<file path="src/rtl/display_scan_controller.sv">
// display_scan_controller
//   Drives the four-digit seven-segment display of the DPWM front panel.
//   The frequency or current value is selected and converted to BCD by a
//   shift-add (double-dabble) engine. The result is committed to a display
//   buffer, which is then scanned one digit per refresh slot.
//
//   Optional build macro: LEADING_ZERO_BLANK_EN
//     defined   -> digits above the most significant nonzero digit are
//                  blanked (units digit always shown)
//     undefined -> all four digits shown, leading zeros rendered as "0"
//
// Ports
//   clk_d        in   display clock, all logic on the rising edge
//   reset        in   synchronous, active-low reset
//   frecuencia   in   8-bit frequency value (zero-extended when selected)
//   corriente    in   10-bit current value
//   control      in   source select: 1 = frecuencia, 0 = corriente
//   busy         out  high from LOAD through COMMIT of a conversion
//   conv_done    out  one-cycle pulse, in the cycle after a result is committed
//   digito       out  one-hot digit enable, bit0 = units
//   codificacion out  active-low segments, bit7 = DP (1), bits6..0 = a..g
//   o_dbg_state  out  conversion FSM state (IDLE=0, LOAD=1, SHIFT=2, COMMIT=3)
//
// Handshake: there is no back-pressure. conv_done is a status pulse that is
// high for exactly one cycle per committed result, and busy is low in that
// cycle. An observer that needs the result samples conv_done on every cycle.
module display_scan_controller #(
  parameter int REFRESH_DIV = 1000
) (
  input  logic       clk_d,
  input  logic       reset,
  input  logic [7:0] frecuencia,
  input  logic [9:0] corriente,
  input  logic       control,
  output logic       busy,
  output logic       conv_done,
  output logic [3:0] digito,
  output logic [7:0] codificacion,
  output logic [1:0] o_dbg_state
);

  typedef enum logic [1:0] {
    ST_IDLE   = 2'd0,
    ST_LOAD   = 2'd1,
    ST_SHIFT  = 2'd2,
    ST_COMMIT = 2'd3
  } state_t;

  localparam logic [15:0] LP_LAST = 16'(REFRESH_DIV - 1);

  state_t      r_state;
  logic        r_force;
  logic [9:0]  r_last_val;
  logic [9:0]  r_bin;
  logic [15:0] r_bcd;
  logic [3:0]  r_cnt;
  logic [15:0] r_buf;
  logic        r_disp_valid;
  logic        r_busy;
  logic        r_conv_done;
  logic [15:0] r_refresh;
  logic [1:0]  r_idx;
  logic [3:0]  r_digito;
  logic [7:0]  r_codif;

  logic [9:0]  w_sel;
  logic [15:0] w_bcd_adj;
  logic [15:0] w_buf_next;
  logic        w_valid_next;
  logic [1:0]  w_idx_next;
  logic [3:0]  w_nib;
  logic        w_lead_zero;
  logic [7:0]  w_seg_next;

  assign w_sel = control ? {2'b00, frecuencia} : corriente;

  // Double-dabble correction: nibbles >= 5 get +3 before each shift.
  always_comb begin
    w_bcd_adj = r_bcd;
    for (int i = 0; i < 4; i++) begin
      if (r_bcd[i*4 +: 4] >= 4'd5) w_bcd_adj[i*4 +: 4] = r_bcd[i*4 +: 4] + 4'd3;
    end
  end

  // Conversion FSM
  always_ff @(posedge clk_d) begin
    if (!reset) begin
      r_state      <= ST_IDLE;
      r_force      <= 1'b1;
      r_last_val   <= '0;
      r_bin        <= '0;
      r_bcd        <= '0;
      r_cnt        <= '0;
      r_buf        <= '0;
      r_disp_valid <= 1'b0;
      r_busy       <= 1'b0;
      r_conv_done  <= 1'b0;
    end else begin
      r_conv_done <= 1'b0;
      case (r_state)
        ST_IDLE: begin
          if ((w_sel != r_last_val) || r_force) begin
            r_state <= ST_LOAD;
            r_busy  <= 1'b1;
          end
        end
        ST_LOAD: begin
          r_bin      <= w_sel;
          r_last_val <= w_sel;
          r_bcd      <= '0;
          r_force    <= 1'b0;
          r_cnt      <= '0;
          r_state    <= ST_SHIFT;
        end
        ST_SHIFT: begin
          {r_bcd, r_bin} <= {w_bcd_adj[14:0], r_bin, 1'b0};
          if (r_cnt == 4'd9) r_state <= ST_COMMIT;
          else               r_cnt   <= r_cnt + 4'd1;
        end
        ST_COMMIT: begin
          r_buf        <= r_bcd;
          r_disp_valid <= 1'b1;
          r_conv_done  <= 1'b1;
          r_busy       <= 1'b0;
          r_state      <= ST_IDLE;
        end
        default: r_state <= ST_IDLE;
      endcase
    end
  end

  // The scan pair is computed from the buffer as it will be after this
  // edge, so a digit advancing on the COMMIT edge already shows the new value.
  assign w_buf_next   = (r_state == ST_COMMIT) ? r_bcd : r_buf;
  assign w_valid_next = (r_state == ST_COMMIT) | r_disp_valid;
  assign w_idx_next   = r_idx + 2'd1;

  always_comb begin
    case (w_idx_next)
      2'd0:    w_nib = w_buf_next[3:0];
      2'd1:    w_nib = w_buf_next[7:4];
      2'd2:    w_nib = w_buf_next[11:8];
      default: w_nib = w_buf_next[15:12];
    endcase
  end

  always_comb begin
    w_lead_zero = 1'b0;
`ifdef LEADING_ZERO_BLANK_EN
    case (w_idx_next)
      2'd3:    w_lead_zero = (w_buf_next[15:12] == 4'd0);
      2'd2:    w_lead_zero = (w_buf_next[15:8] == 8'd0);
      2'd1:    w_lead_zero = (w_buf_next[15:4] == 12'd0);
      default: w_lead_zero = 1'b0;
    endcase
`endif
  end

  function automatic logic [6:0] seg_decode(input logic [3:0] nib);
    case (nib)
      4'd0:    seg_decode = 7'b0000001;
      4'd1:    seg_decode = 7'b1001111;
      4'd2:    seg_decode = 7'b0010010;
      4'd3:    seg_decode = 7'b0000110;
      4'd4:    seg_decode = 7'b1001100;
      4'd5:    seg_decode = 7'b0100100;
      4'd6:    seg_decode = 7'b0100000;
      4'd7:    seg_decode = 7'b0001111;
      4'd8:    seg_decode = 7'b0000000;
      4'd9:    seg_decode = 7'b0000100;
      default: seg_decode = 7'b1111111;
    endcase
  endfunction

  assign w_seg_next = (!w_valid_next || w_lead_zero) ? 8'hFF : {1'b1, seg_decode(w_nib)};

  // Scan timing: digit pair only changes on a slot boundary, never mid-slot.
  always_ff @(posedge clk_d) begin
    if (!reset) begin
      r_refresh <= '0;
      r_idx     <= '0;
      r_digito  <= 4'b0001;
      r_codif   <= 8'hFF;
    end else if (r_refresh == LP_LAST) begin
      r_refresh <= '0;
      r_idx     <= w_idx_next;
      r_digito  <= 4'b0001 << w_idx_next;
      r_codif   <= w_seg_next;
    end else begin
      r_refresh <= r_refresh + 16'd1;
    end
  end

  assign busy         = r_busy;
  assign conv_done    = r_conv_done;
  assign digito       = r_digito;
  assign codificacion = r_codif;
  assign o_dbg_state  = r_state;

endmodule

</file>
<file path="config.mk">
export PLATFORM = asap7
export DESIGN_NAME = display_scan_controller
export DESIGN_NICKNAME = d
export VERILOG_FILES = /design/src/rtl/display_scan_controller.sv
export SDC_FILE = /design/constraint.sdc
export NUM_CORES = 1
export LEC_CHECK = 0
export ABC_AREA = 1
export BUFFER_PORTS_ARGS = -buffer_cell BUFx4_ASAP7_75t_R
export CELL_PAD_IN_SITES_DETAIL_PLACEMENT = 1
export CELL_PAD_IN_SITES_GLOBAL_PLACEMENT = 2
export CORE_MARGIN = 1.5
export CORE_UTILIZATION = 34
export CORNER = TC
export CTS_CLUSTER_DIAMETER = 15
export CTS_CLUSTER_SIZE = 8
export DETAILED_ROUTE_END_ITERATION = 10
export PLACE_DENSITY = 0.8
export SLEW_MARGIN = 5
export SYNTH_ARGS = -nofsm -noshare
export SYNTH_HDL_FRONTEND = slang
export SYNTH_SLANG_ARGS = --single-unit
</file>
<file path="constraint.sdc">
# times in ps, capacitances in fF
create_clock -name clk_d -period 820 [get_ports clk_d]
set_clock_uncertainty 10 [all_clocks]
set_input_delay 41 -clock clk_d [delete_from_list [all_inputs] [get_ports clk_d]]
set_output_delay 41 -clock clk_d [all_outputs]
set_load 5 [all_outputs]
</file>
* Yosys cells after proc, flatten, opt, wreduce, memory -nomap -nowiden
Memories as Yosys holds them, arrays and structs flattened.
Index checks and enable logic that the tools add are counted.
** Storage, ports and cells
- Register bits :: 92
- Bits in read-only memories :: 112
- Bits of input ports :: 21
- Logic and storage cells :: 67
- Memories :: 1
** Cells by class
- $add $sub $neg :: 7
- $lt $le $gt $ge :: 4
- Eq/ne operators :: 11
- Shift operators :: 1
- Muxes and demuxes :: 18
- Bitwise operators :: 2
- Reductions and logical operators :: 9
** Memory list
- (name not given) :: words 16, width 7, read ports 1, clocked after memory_dff 0, wr ports 0, RTL line 160 : case (nib)
** Operators with widths (count)
- case mux 16 bit (2 select lines) :: 1
- case mux 10 bit (2 select lines) :: 1
- adder 16 x 1 -> 16 bit, second input constant :: 1
- == test 16 x 10 -> 1 bit, second input constant :: 1
- >= comparator 4 x 3 -> 1 bit, second input constant :: 4
- 2-to-1 mux 16 bit :: 1
- 2-to-1 mux 4 bit :: 4
- adder 4 x 2 -> 4 bit, second input constant :: 3
- case mux 4 bit (3 select lines) :: 1
- 2-to-1 mux 10 bit :: 1
- != test 10 bit :: 1
- case mux 2 bit (4 select lines) :: 1
- case mux 4 bit (2 select lines) :: 1
- 2-to-1 mux 7 bit :: 1
- == test 2 bit, second input constant :: 3
- != test 2 bit, second input constant :: 3
- AND reduction 2 bit :: 3
- adder 4 x 1 -> 4 bit, second input constant :: 1
- == test 2 x 1 -> 1 bit, second input constant :: 2
- == test 4 bit, second input constant :: 1
- zero test 2 bit :: 2
- 2-to-1 mux 2 bit :: 2
- nonzero test 2 bit :: 2
- << shifter 1 x 2 -> 4 bit, first input constant :: 1
- other kinds (9) :: 10

* Depth between registers and ports, before layout
Gate-level depths: netlist of run 1.
- Word-level depth :: 5
- Depth in mapped cells :: 12
- Depth with buffers taken out :: 11

* Worst setup path before layout of run 1
No wires, ideal clock.
- Kind :: flip-flop to flip-flop
- Start :: register r_refresh[0]
- End :: register r_codif[0], in the netlist codificacion[0]
- Arrival time :: 260.0 ps
- Data required time :: 789.0 ps
- Slack :: 528.9 ps
- Cell stages (with the launch flop) :: 9
- Clock period less this slack :: 291.1 ps
- Cells stage by stage :: DFFHQNx1 > NOR2x1 > NAND2x2 > NOR2x1 > AND4x1 > NOR2x1 > BUFx2 > AND2x2 > AOI21x1
** On the way
- Longest elaborated chain between the ends :: 1
** Ends and longest elaborated chain
- start, declared :: RTL line 61 : logic [15:0] r_refresh;
- start signal, assigned :: RTL line 190 : r_refresh <= r_refresh + 16'd1;
- == test 16 x 10 -> 1 bit :: RTL line 184 : end else if (r_refresh == LP_LAST) begin
- end signal, assigned :: RTL line 188 : r_codif <= w_seg_next;
- end, declared :: RTL line 64 : logic [7:0] r_codif;
Every way passes these cells.
A chain may end at the register's enable or synchronous reset.

* Worst setup path after layout of run 1
- Start :: register r_state[1], in the netlist o_dbg_state[1]
- End :: register r_bin[1]
** On the way
- Longest elaborated chain between the ends :: 2
- Elaborated cells between the ends (all ways) :: 4
- Those cells by class :: 2 x eq/ne; 1 x mux; 1 x reduce/logical
** Ends and longest elaborated chain
- start, declared :: RTL line 51 : state_t r_state;
- start signal, assigned :: RTL line 88 : r_state <= ST_IDLE;
- start signal, assigned :: RTL line 103 : r_state <= ST_LOAD;
- start signal, assigned :: RTL line 113 : r_state <= ST_SHIFT;
- == test 2 bit / == test 2 x 1 -> 1 bit (equally long branches) :: RTL line 100 : case (r_state)
- case mux 10 bit (2 select lines) / nonzero test 2 bit (equally long branches)
- end signal, assigned :: RTL line 108 : r_bin <= w_sel;
- end signal, assigned :: RTL line 116 : {r_bcd, r_bin} <= {w_bcd_adj[14:0], r_bin, 1'b0};
- end, declared :: RTL line 54 : logic [9:0] r_bin;
Parallel ways exist; a longest one is shown, timed or not.

==> run metrics, run 1 <==
outcome complete, no violations; routed wire length per instance 1.91 um; ranking of synthesized cells by area DFFHQNx1, NAND2x1, AOI21x1; Int Pwr 190 uW; share of total power in sequential cells 52.1%; Total Wirelength 1470 um; Worst Tran Pin Value 175 ps; #FFs+latches synth 91; via count 4967; clock power share 33.1%; first-pass detailed-route iteration total 3; Hold-fix buffers, CTS 0; FFs w/ async S/R, synth 0%; pin count of the biggest net entering global routing 36; H-tree depth 3; Primary FF master, synth DFFHQNx1; # clock sinks 91; Sw Ratio 28.6%; Max Freq 2.24 GHz; ant diodes 0; clk root buf BUFx4; Setup crit end kind flop; Crit Path Max Fanout 26; synth unique cells 34; M3 Track Usage GR 11.8%; DIE AREA 319 um2; Syn-to-layout area delta 9.29%; share of layout cells above drive strength 1 20.2%; M2 usage 13.1%; Worst Setup Path Type flop to flop; minimum clock period 446 ps; Synth Net Count 649; max-capacitance violation count 0; YS warnings 1; width of the die 17.9 um; register area share after synthesis 35.3%; Power per Cell Area 3230 nW/um2; HPWL Detailed 1130 um; Fin. Hold Viols 0; Tot GR Track Use 5.79%; grt peak-use layer M2; drc violations 0; cts bufs inserted 9; Tcrit/Tclk final 54.4%; Mapped Area 75.2 um2; Max Root-Sink Buffers 2; synthesized instance count 628; worst relative slew slack 45.5%; Slew Limit Fails 0; Worst Path Required 862 ps; CTS resizes 0; vias in the first global route 5093; I/O pins 37; setup TNS 0 ps; total grt overflow 0; synth cell count leaders INVx1, DFFHQNx1, NAND2x1; Peak supply drop 959 uV; Comb pwr share 14.8%; chip height 17.9 um; Yosys top cell by area DFFHQNx1; latest clock arrival within the worst-skew pair 68 ps; core footprint 217 um2; RSZ-0062 raised after global routing no; vias per cell 6.48; initial detailed-routing violation count 81; post-CTS setup buffers 0; most common cell in the netlist INVx1; Initial Util 34.7%; global-route wire length before repair 2440 um; gpl congestion 0.529; worst hold slack 8.88 ps; Psw 76.0 uW; Nets 674; CTS tree built; Global Route M4 Usage 1.50%; endpoints failing setup 0; Hold Crit Class input port to flop; cell row count 54; Routed Antenna Nets 0; top-area cell type share of the netlist area 35.3%; mean area per synthesized cell 0.120 um2; IO buf count 35; Static Leak 73.1 nW; Worst setup SP type flop; Reg clk slew, reported paths 28 ps; CP Data Arrival Time 488 ps
## metrics by stage
step           setup slack [ps]  power, mW  std cells  util [%]  cell area, um2
2_1_floorplan               529      0.178        628         -            75.2
6_report                    374      0.266        766      38.0            82.2
3_5_place_dp                378      0.184        750      36.9            80.0
3_3_place_gp                389      0.183        750      36.9            80.0
4_1_cts                     372      0.268        766      38.0            82.2
5_1_grt                     348      0.273        766      38.0            82.2
## metal layers
| layer | wire length [um] | up-vias | share of wire [%] |
|---|---|---|---|
| M7 | 0 | - | 0 |
| M3 | 723 | 130 | 49 |
| M4 | 68 | 30 | 4.6 |
| M1 | - | 2065 | - |
| M2 | 626 | 2742 | 43 |
| M5 | 46 | 0 | 3.1 |
| M6 | 0 | 0 | 0 |
## kinds of logic after synthesis
family / share of synthesized area (%)
DFF: 35.3
and+or+nand+nor: 30.1
other: 0.0582
xor gates and xnor gates: 0.640
AOI/OAI and AO/OA: 24.9
buffers and inverters: 9.04
## flip-flops by register name, indices dropped and copies added (netlist names)
signal	flops
r_bcd	16
r_buf	16
r_refresh	16
r_bin	10
r_last_val	10
codificacion	7
digito	4
r_cnt	4
o_dbg_state	2
r_idx	2
busy	1
conv_done	1
r_disp_valid	1
r_force	1
## layout by cell type (no fill, tap or decap), types with 3 or more instances in the layout
master	Yosys	final
AO21x1	28	28
OR2x2	3	3
AOI21x1	59	59
NOR3x1	11	11
NAND2x1	81	81
AO22x1	11	11
INVx2	2	3
BUFx4	0	44
INVx1	101	100
OAI21x1	35	35
AND3x1	16	16
OA22x2	3	3
AO32x1	8	8
BUFx3	3	3
AND4x1	3	3
OR3x1	13	13
DFFHQNx1	91	91
NAND3x1	7	7
OA21x2	19	19
NOR2x1	56	56
NAND2x2	5	5
AND2x2	39	39
INVx3	1	4
## critical path, stage by stage, from the launching register on
cell and delay (ps):
DFFHQNx1 54, BUFx3 55, NOR2x1 91, NOR2x1 106, INVx1 54, OA22x2 37
AOI21x1 13
## power groups by stage
stage / clock (mW) / sequential [mW] / combinational, mW
global placement: 0 / 0.144 / 0.0388
finish: 0.0879 / 0.138 / 0.0393
CTS: 0.0894 / 0.138 / 0.0397
global route: 0.0933 / 0.139 / 0.0414
floorplan: 0 / 0.144 / 0.0342
detailed placement: 0 / 0.144 / 0.0396
## cell type report
| type | count | area, um2 |
|---|---|---|
| flip-flops and latches | 91 | 26.5 |
| inverters | 104 | 4.62 |
| well taps | 108 | 3.15 |
| fillers | 1306 | 134 |
| clock inverters | 4 | 0.539 |
| tie cells | 1 | 0.0437 |
| multi-input cells | 408 | 41.8 |
| clock buffers | 12 | 1.63 |
| repair buffers | 38 | 3.83 |
## worst paths after layout
kind	to	cells past startpoint	startpoint	slack (ps)
setup / recovery	r_bin[1]	6	o_dbg_state[1]	374
hold / removal	r_force	2	reset	9
setup reg to reg	r_bin[1]	6	o_dbg_state[1]	374
hold reg to reg	digito[0]	1	digito[0]	44
Power figures use the tool's default switching activity.
==> run 2, diff against run 1 <==
Settings changed: ABC_AREA 1 to 0, PLACE_DENSITY 0.8 to 0.82.
Clock period 820 ps to 375 ps, I/O delays scaled along.
==> run metrics, run 2 <==
commonest non-fill, non-tap cells in the layout DFFHQNx1, INVx1, NAND2x1, AO21x1, BUFx4; Peak supply drop 2100 uV (+120%); ranking of synthesized cells by area DFFHQNx1, NAND2x1, AO21x1; Static Leak 73.2 nW (about the same); gpl congestion 0.524 (-0.83%); width of the die 17.3 um (-3.2%); outcome complete, no violations; Max Freq 2.79 GHz; synth cell count leaders DFFHQNx1, INVx1, NAND2x1; Setup crit end kind primary output; fin cells 681 (-11%); cts bufs inserted 9 (unchanged); ant diodes 0 (unchanged); Primary FF master, synth DFFHQNx1; Syn-to-layout area delta 11.3%; share of layout cells above drive strength 1 38.3% (+18 points); core footprint 200 um2 (-7.6%); Slew Limit Fails 0 (unchanged); RSZ-0062 raised after global routing no; total grt overflow 0 (unchanged); mean area per synthesized cell 0.127 um2 (+5.9%); Power per Cell Area 8760 nW/um2 (+170%); CP Cell Sequence BUFx6f > BUFx3 > INVx1 > BUFx3 > BUFx4; CTS resizes 0 (unchanged); cell row count 52 (-3.7%); Max Root-Sink Buffers 2 (unchanged); chip height 17.3 um (-3.2%); Seq. cell area 26.6 um2 (about the same); Hold Crit Class input port to flop; slack of the worst reg-to-reg path 21 ps (-352 ps); Worst Setup Slack, final 16.7 ps (-357 ps); max-capacitance violation count 0 (unchanged); pin count of the biggest net entering global routing 49 (+36%); CP Data Arrival Time 330 ps (-158 ps); global-route wire length before repair 2220 um (-9.3%); DIE AREA 299 um2 (-6.3%); placed insts 664 (-11%); worst relative slew slack 56.0% (+11 points); top flop regs r_bcd (16), r_buf (16), r_refresh (16); worst hold slack 6.33 ps (-2.55 ps); Nets 594 (-12%); Fin. Hold Viols 0 (unchanged); H-tree depth 3 (unchanged); area of the multi-input gates 37.6 um2 (-10%); Synth Net Count 569 (-12%); I/O pins 37 (unchanged); minimum clock period 358 ps; vias in the first global route 4686 (-8.0%); Worst Setup Path Type flop to primary output; #FFs+latches synth 91 (unchanged); clk root buf BUFx4; Mapped Area 69.5 um2 (-7.6%); Worst Tran Pin Value 141 ps (-33.7 ps); CTS tree built; most common cell in the netlist DFFHQNx1; Tcrit/Tclk final 95.5%; first-pass detailed-route iteration total 3 (unchanged); Crit Path Max Fanout 29 (+12%); pre-CTS WS 23.2 ps (-354 ps); Slowest-stage cell, CP DFFHQNx2; initial detailed-routing violation count 147 (+81%); register area share after synthesis 38.2% (+2.9 points); post-CTS setup buffers 0 (unchanged); setup TNS 0 ps (unchanged); IO buf count 35 (unchanged); routed wire length per instance 1.94 um (+1.6%); Initial Util 34.7% (about the same); Adder-Cell Fraction of Synth Area 0% (unchanged); post-synthesis compound-gate area fraction 28.0% (+3.1 points); Yosys top cell by area DFFHQNx1; synth unique cells 28 (-18%); Reg clk slew, reported paths 28 ps (about the same); most common cell after layout, fill and taps aside DFFHQNx1; crit-path most repeated cell BUFx3; endpoints failing setup 0 (unchanged); Routed Antenna Nets 0 (unchanged); synthesized instance count 548 (-13%); drc violations 0 (unchanged); Worst Path Required 346 ps (-515 ps); top-area cell type share of the netlist area 38.2% (+2.9 points); YS warnings 1 (unchanged); Simple-Gate Fraction of Synth Area 22.7% (-7.4 points); largest family of logic cells by synthesized area compound AO/OA/AOI/OAI gates; Worst setup SP type flop; HPWL Detailed 940 um (-17%); crit-path max cell delay 70 ps (-36 ps); via count 4766 (-4.0%); # clock sinks 91 (unchanged); xor and xnor fraction of the mapped netlist area 3.46% (+2.8 points); Fillers 1168 (-11%); FFs w/ async S/R, synth 0% (unchanged); vias per cell 7.00 (+7.9%); Tot GR Track Use 5.52% (-0.27 points); Total Wirelength 1320 um (-9.7%); latest clock arrival within the worst-skew pair 66 ps (about the same)
## run 2: changes by cell type in the layout (fill, tap and decap cells not counted), sizes merged, moves of 21 or more
cell   previous run  this run
NAND2            86        49
NOR2             58        27
OA21             19        40
INV             107        51
OAI21            35         6
AOI21            59         2
OA211             1        30
## run 2: worst paths after layout
check / from / to / depth (start not counted)
setup / recovery: o_dbg_state[0] / o_dbg_state[0] / 5
hold / removal: corriente[1] / r_last_val[1] / 3
setup reg to reg: r_refresh[3] / r_refresh[15] / 7
hold reg to reg: r_force / r_force / 1
## run 2: worst max-delay path, delay by kind of cell (launching register included)
kind / cells / cell delay, ps
buffers and inverters: 5 / 186
DFF: 1 / 70
## run 2: cell type report
type	instances	share of cell area (%)
Clock inverter	1	0.0943
Multi-Input combinational cell	364	48.7
Clock buffer	14	2.89
Sequential cell	91	34.3
Inverter	50	2.83
Tie cell	1	0.0566
Timing Repair Buffer	56	7.18
Tap cell	104	3.92
## run 2: routing by layer
layer | vias to the layer above | GRT usage, % | wire length [um]
M7 | - | 0 | 0
M6 | 0 | 0 | 0
M5 | 0 | 1.30 | 19
M4 | 24 | 1.92 | 71
M3 | 130 | 11.0 | 657
M2 | 2688 | 12.5 | 575
M1 | 1924 | - | -
## run 2: per-stage QoR
step                      instance area, um2  util [%]  total power, mW
after floorplan                         69.5         -            0.451
after global placement                  74.9      37.4            0.470
after detailed placement                74.9      37.4            0.472
after CTS                               77.3      38.6            0.683
after global routing                    77.3      38.6            0.699
final                                   77.3      38.6            0.678
## run 2: where the power goes
group,internal [mW],switching (mW),total (mW)
Clock,0.118,0.100,0.218
Combinational,0.0698,0.0710,0.141
Sequential,0.307,0.0110,0.318
## run 2: cell families after synthesis
kind of cell | after synthesis
other | 1
AO/OA/AOI/OAI | 173
AND/OR/NAND/NOR | 176
buffers and inverters | 92
XOR/XNOR | 15
flip-flops | 91
## run 2: repair_timing
action / CTS / global route
endpoints found under the setup margin: 0 / 0
hold buffers: 2 / 0
hold endpoints to repair: 3 / 0
==> run 3, diff against run 2 <==
==> constraint.sdc (replaced) <==
# times in ps, capacitances in fF
create_clock -name clk_d -period 375 [get_ports clk_d]
set_clock_uncertainty 10 [all_clocks]
set_input_delay 56.25 -clock clk_d [delete_from_list [all_inputs] [get_ports clk_d]]
set_output_delay 56.25 -clock clk_d [all_outputs]
set_load 5 [all_outputs]
==> run metrics, run 3 (same netlist as run 2, synthesis figures left out) <==
global-route wire length before repair 2210 um (-0.45%); Worst Tran Pin Value 138 ps (-3.07 ps); Total Wirelength 1330 um (+0.76%); initial detailed-routing violation count 124 (-16%); Fillers 1164 (-0.34%); setup TNS 0 ps (unchanged); pin count of the biggest net entering global routing 55 (+12%); endpoints failing setup 0 (unchanged); gpl congestion 0.538 (+2.5%); Max Freq 2.74 GHz (-1.7%); post-CTS setup buffers 0 (unchanged); Crit Path Max Fanout 54 (+86%); Nets 592 (-0.34%); Setup crit end kind primary output; design area 77.2 um2 (-0.19%); CP Data Arrival Time 298 ps (-31 ps); Fin. Hold Viols 0 (unchanged); clk root buf BUFx4; DIE AREA 299 um2 (unchanged); Routed Antenna Nets 0 (unchanged); H-tree depth 3 (unchanged); Worst setup SP type flop; routed wire length per instance 1.96 um (+0.90%); worst relative slew slack 56.9% (+0.96 points); commonest non-fill, non-tap cells in the layout DFFHQNx1, INVx1, NAND2x1, AO21x1, BUFx4; chip height 17.3 um (unchanged); Power per Cell Area 8730 nW/um2 (-0.34%); Tot GR Track Use 5.50% (-0.012 points); slack of the worst reg-to-reg path 13 ps (-8 ps); max-capacitance violation count 0 (unchanged); IO buf count 35 (unchanged); RSZ-0062 raised after global routing no; first-pass detailed-route iteration total 2 (-1); CTS tree built; outcome complete, no violations; Worst Setup Path Type flop to primary output; most common cell after layout, fill and taps aside DFFHQNx1; cell row count 52 (unchanged); cts bufs inserted 9 (unchanged); latest clock arrival within the worst-skew pair 67 ps (about the same); drc violations 0 (unchanged); worst setup path end o_dbg_state[0]; Reg clk slew, reported paths 28 ps (about the same); ant diodes 0 (unchanged); # clock sinks 91 (unchanged); DP Area 74.9 um2 (about the same); origin of the critical flop-to-flop path o_dbg_state[0]; Tcrit/Tclk final 97.2% (+1.7 points); Initial Util 34.7% (unchanged); Static Leak 72.9 nW (-0.28%); Hold Crit Class input port to flop; top flop regs r_bcd (16), r_buf (16), r_refresh (16); share of layout cells above drive strength 1 38.2% (-0.11 points); Worst Path Required 309 ps (-37 ps); HPWL Detailed 965 um (+2.6%); Slew Limit Fails 0 (unchanged); vias per cell 6.92 (-1.1%); Max Root-Sink Buffers 2 (unchanged); Peak supply drop 2260 uV (+7.6%); R2R depth 8 (+1); minimum clock period 365 ps (+6.24 ps); via count 4705 (-1.3%); Syn-to-layout area delta 11.1%; vias in the first global route 4603 (-1.8%); core footprint 200 um2 (unchanged); I/O pins 37 (unchanged); total grt overflow 0 (unchanged); FF-to-FF End codificacion[3]; Critical Path Start o_dbg_state[0]; width of the die 17.3 um (unchanged)
run 3: layout make-up:
type | instances | area [um2] | area share (%)
inverter | 50 | 2.19 | 2.83
tie | 1 | 0.0437 | 0.0567
sequential | 91 | 26.6 | 34.4
multi-input combinational | 364 | 37.6 | 48.8
tap | 104 | 3.03 | 3.93
clock inverter | 2 | 0.219 | 0.283
clock buffer | 14 | 2.08 | 2.70
timing repair buffer | 54 | 5.41 | 7.01
run 3: per-layer routing:
| metal | GRT usage (%) | wire length (um) |
|---|---|---|
| M7 | 0 | 0 |
| M2 | 12.2 | 583 |
| M5 | 1.57 | 25 |
| M6 | 0 | 0 |
| M4 | 1.80 | 63 |
| M3 | 11.1 | 661 |
run 3: critical path, stage by stage, from the launching register on:
cell	delay [ps]
DFFHQNx2	67
BUFx8	43
INVx1	28
BUFx5	40
BUFx4	37
run 3: through the flow:
stage	hold slack [ps]	cells	power, mW	setup WS [ps]	util, %
after floorplan	40.0	548	0.451	-9.51	-
after global placement	41.9	665	0.470	24.1	37.4
after detailed placement	42.6	665	0.472	20.1	37.4
after CTS	10.3	680	0.678	8.51	38.5
after global routing	8.22	680	0.694	0.670	38.6
final	12.4	680	0.674	10.5	38.6
run 3: timing repair:
item | 4_1_cts | 5_1_grt
endpoints found under the setup margin | 1 | 1
pin swaps | 0 | 0
hold buffers | 0 | 0
resized for setup | 0 | 3
endpoints found under the hold margin | 0 | 0
run 3: report_power, final:
part / internal [mW] / switching (mW) / total, mW / leakage, nW
clock: 0.112 / 0.103 / 0.215 / 3.13
combinational: 0.0694 / 0.0714 / 0.141 / 49.7
sequential: 0.307 / 0.0107 / 0.318 / 20.1
total: 0.488 / 0.186 / 0.674 / 72.9
run 3: worst min-delay path by stage:
stage	startpoint	to	slack, ps	cells after the start
5_1_grt	reset	digito[2]	8	2
4_1_cts	reset	digito[2]	10	2
6_report	reset	digito[2]	12	2
2_1_floorplan	r_force	r_force	40	1
3_3_place_gp	r_force	r_force	42	1
3_5_place_dp	codificacion[5]	codificacion[5]	43	1
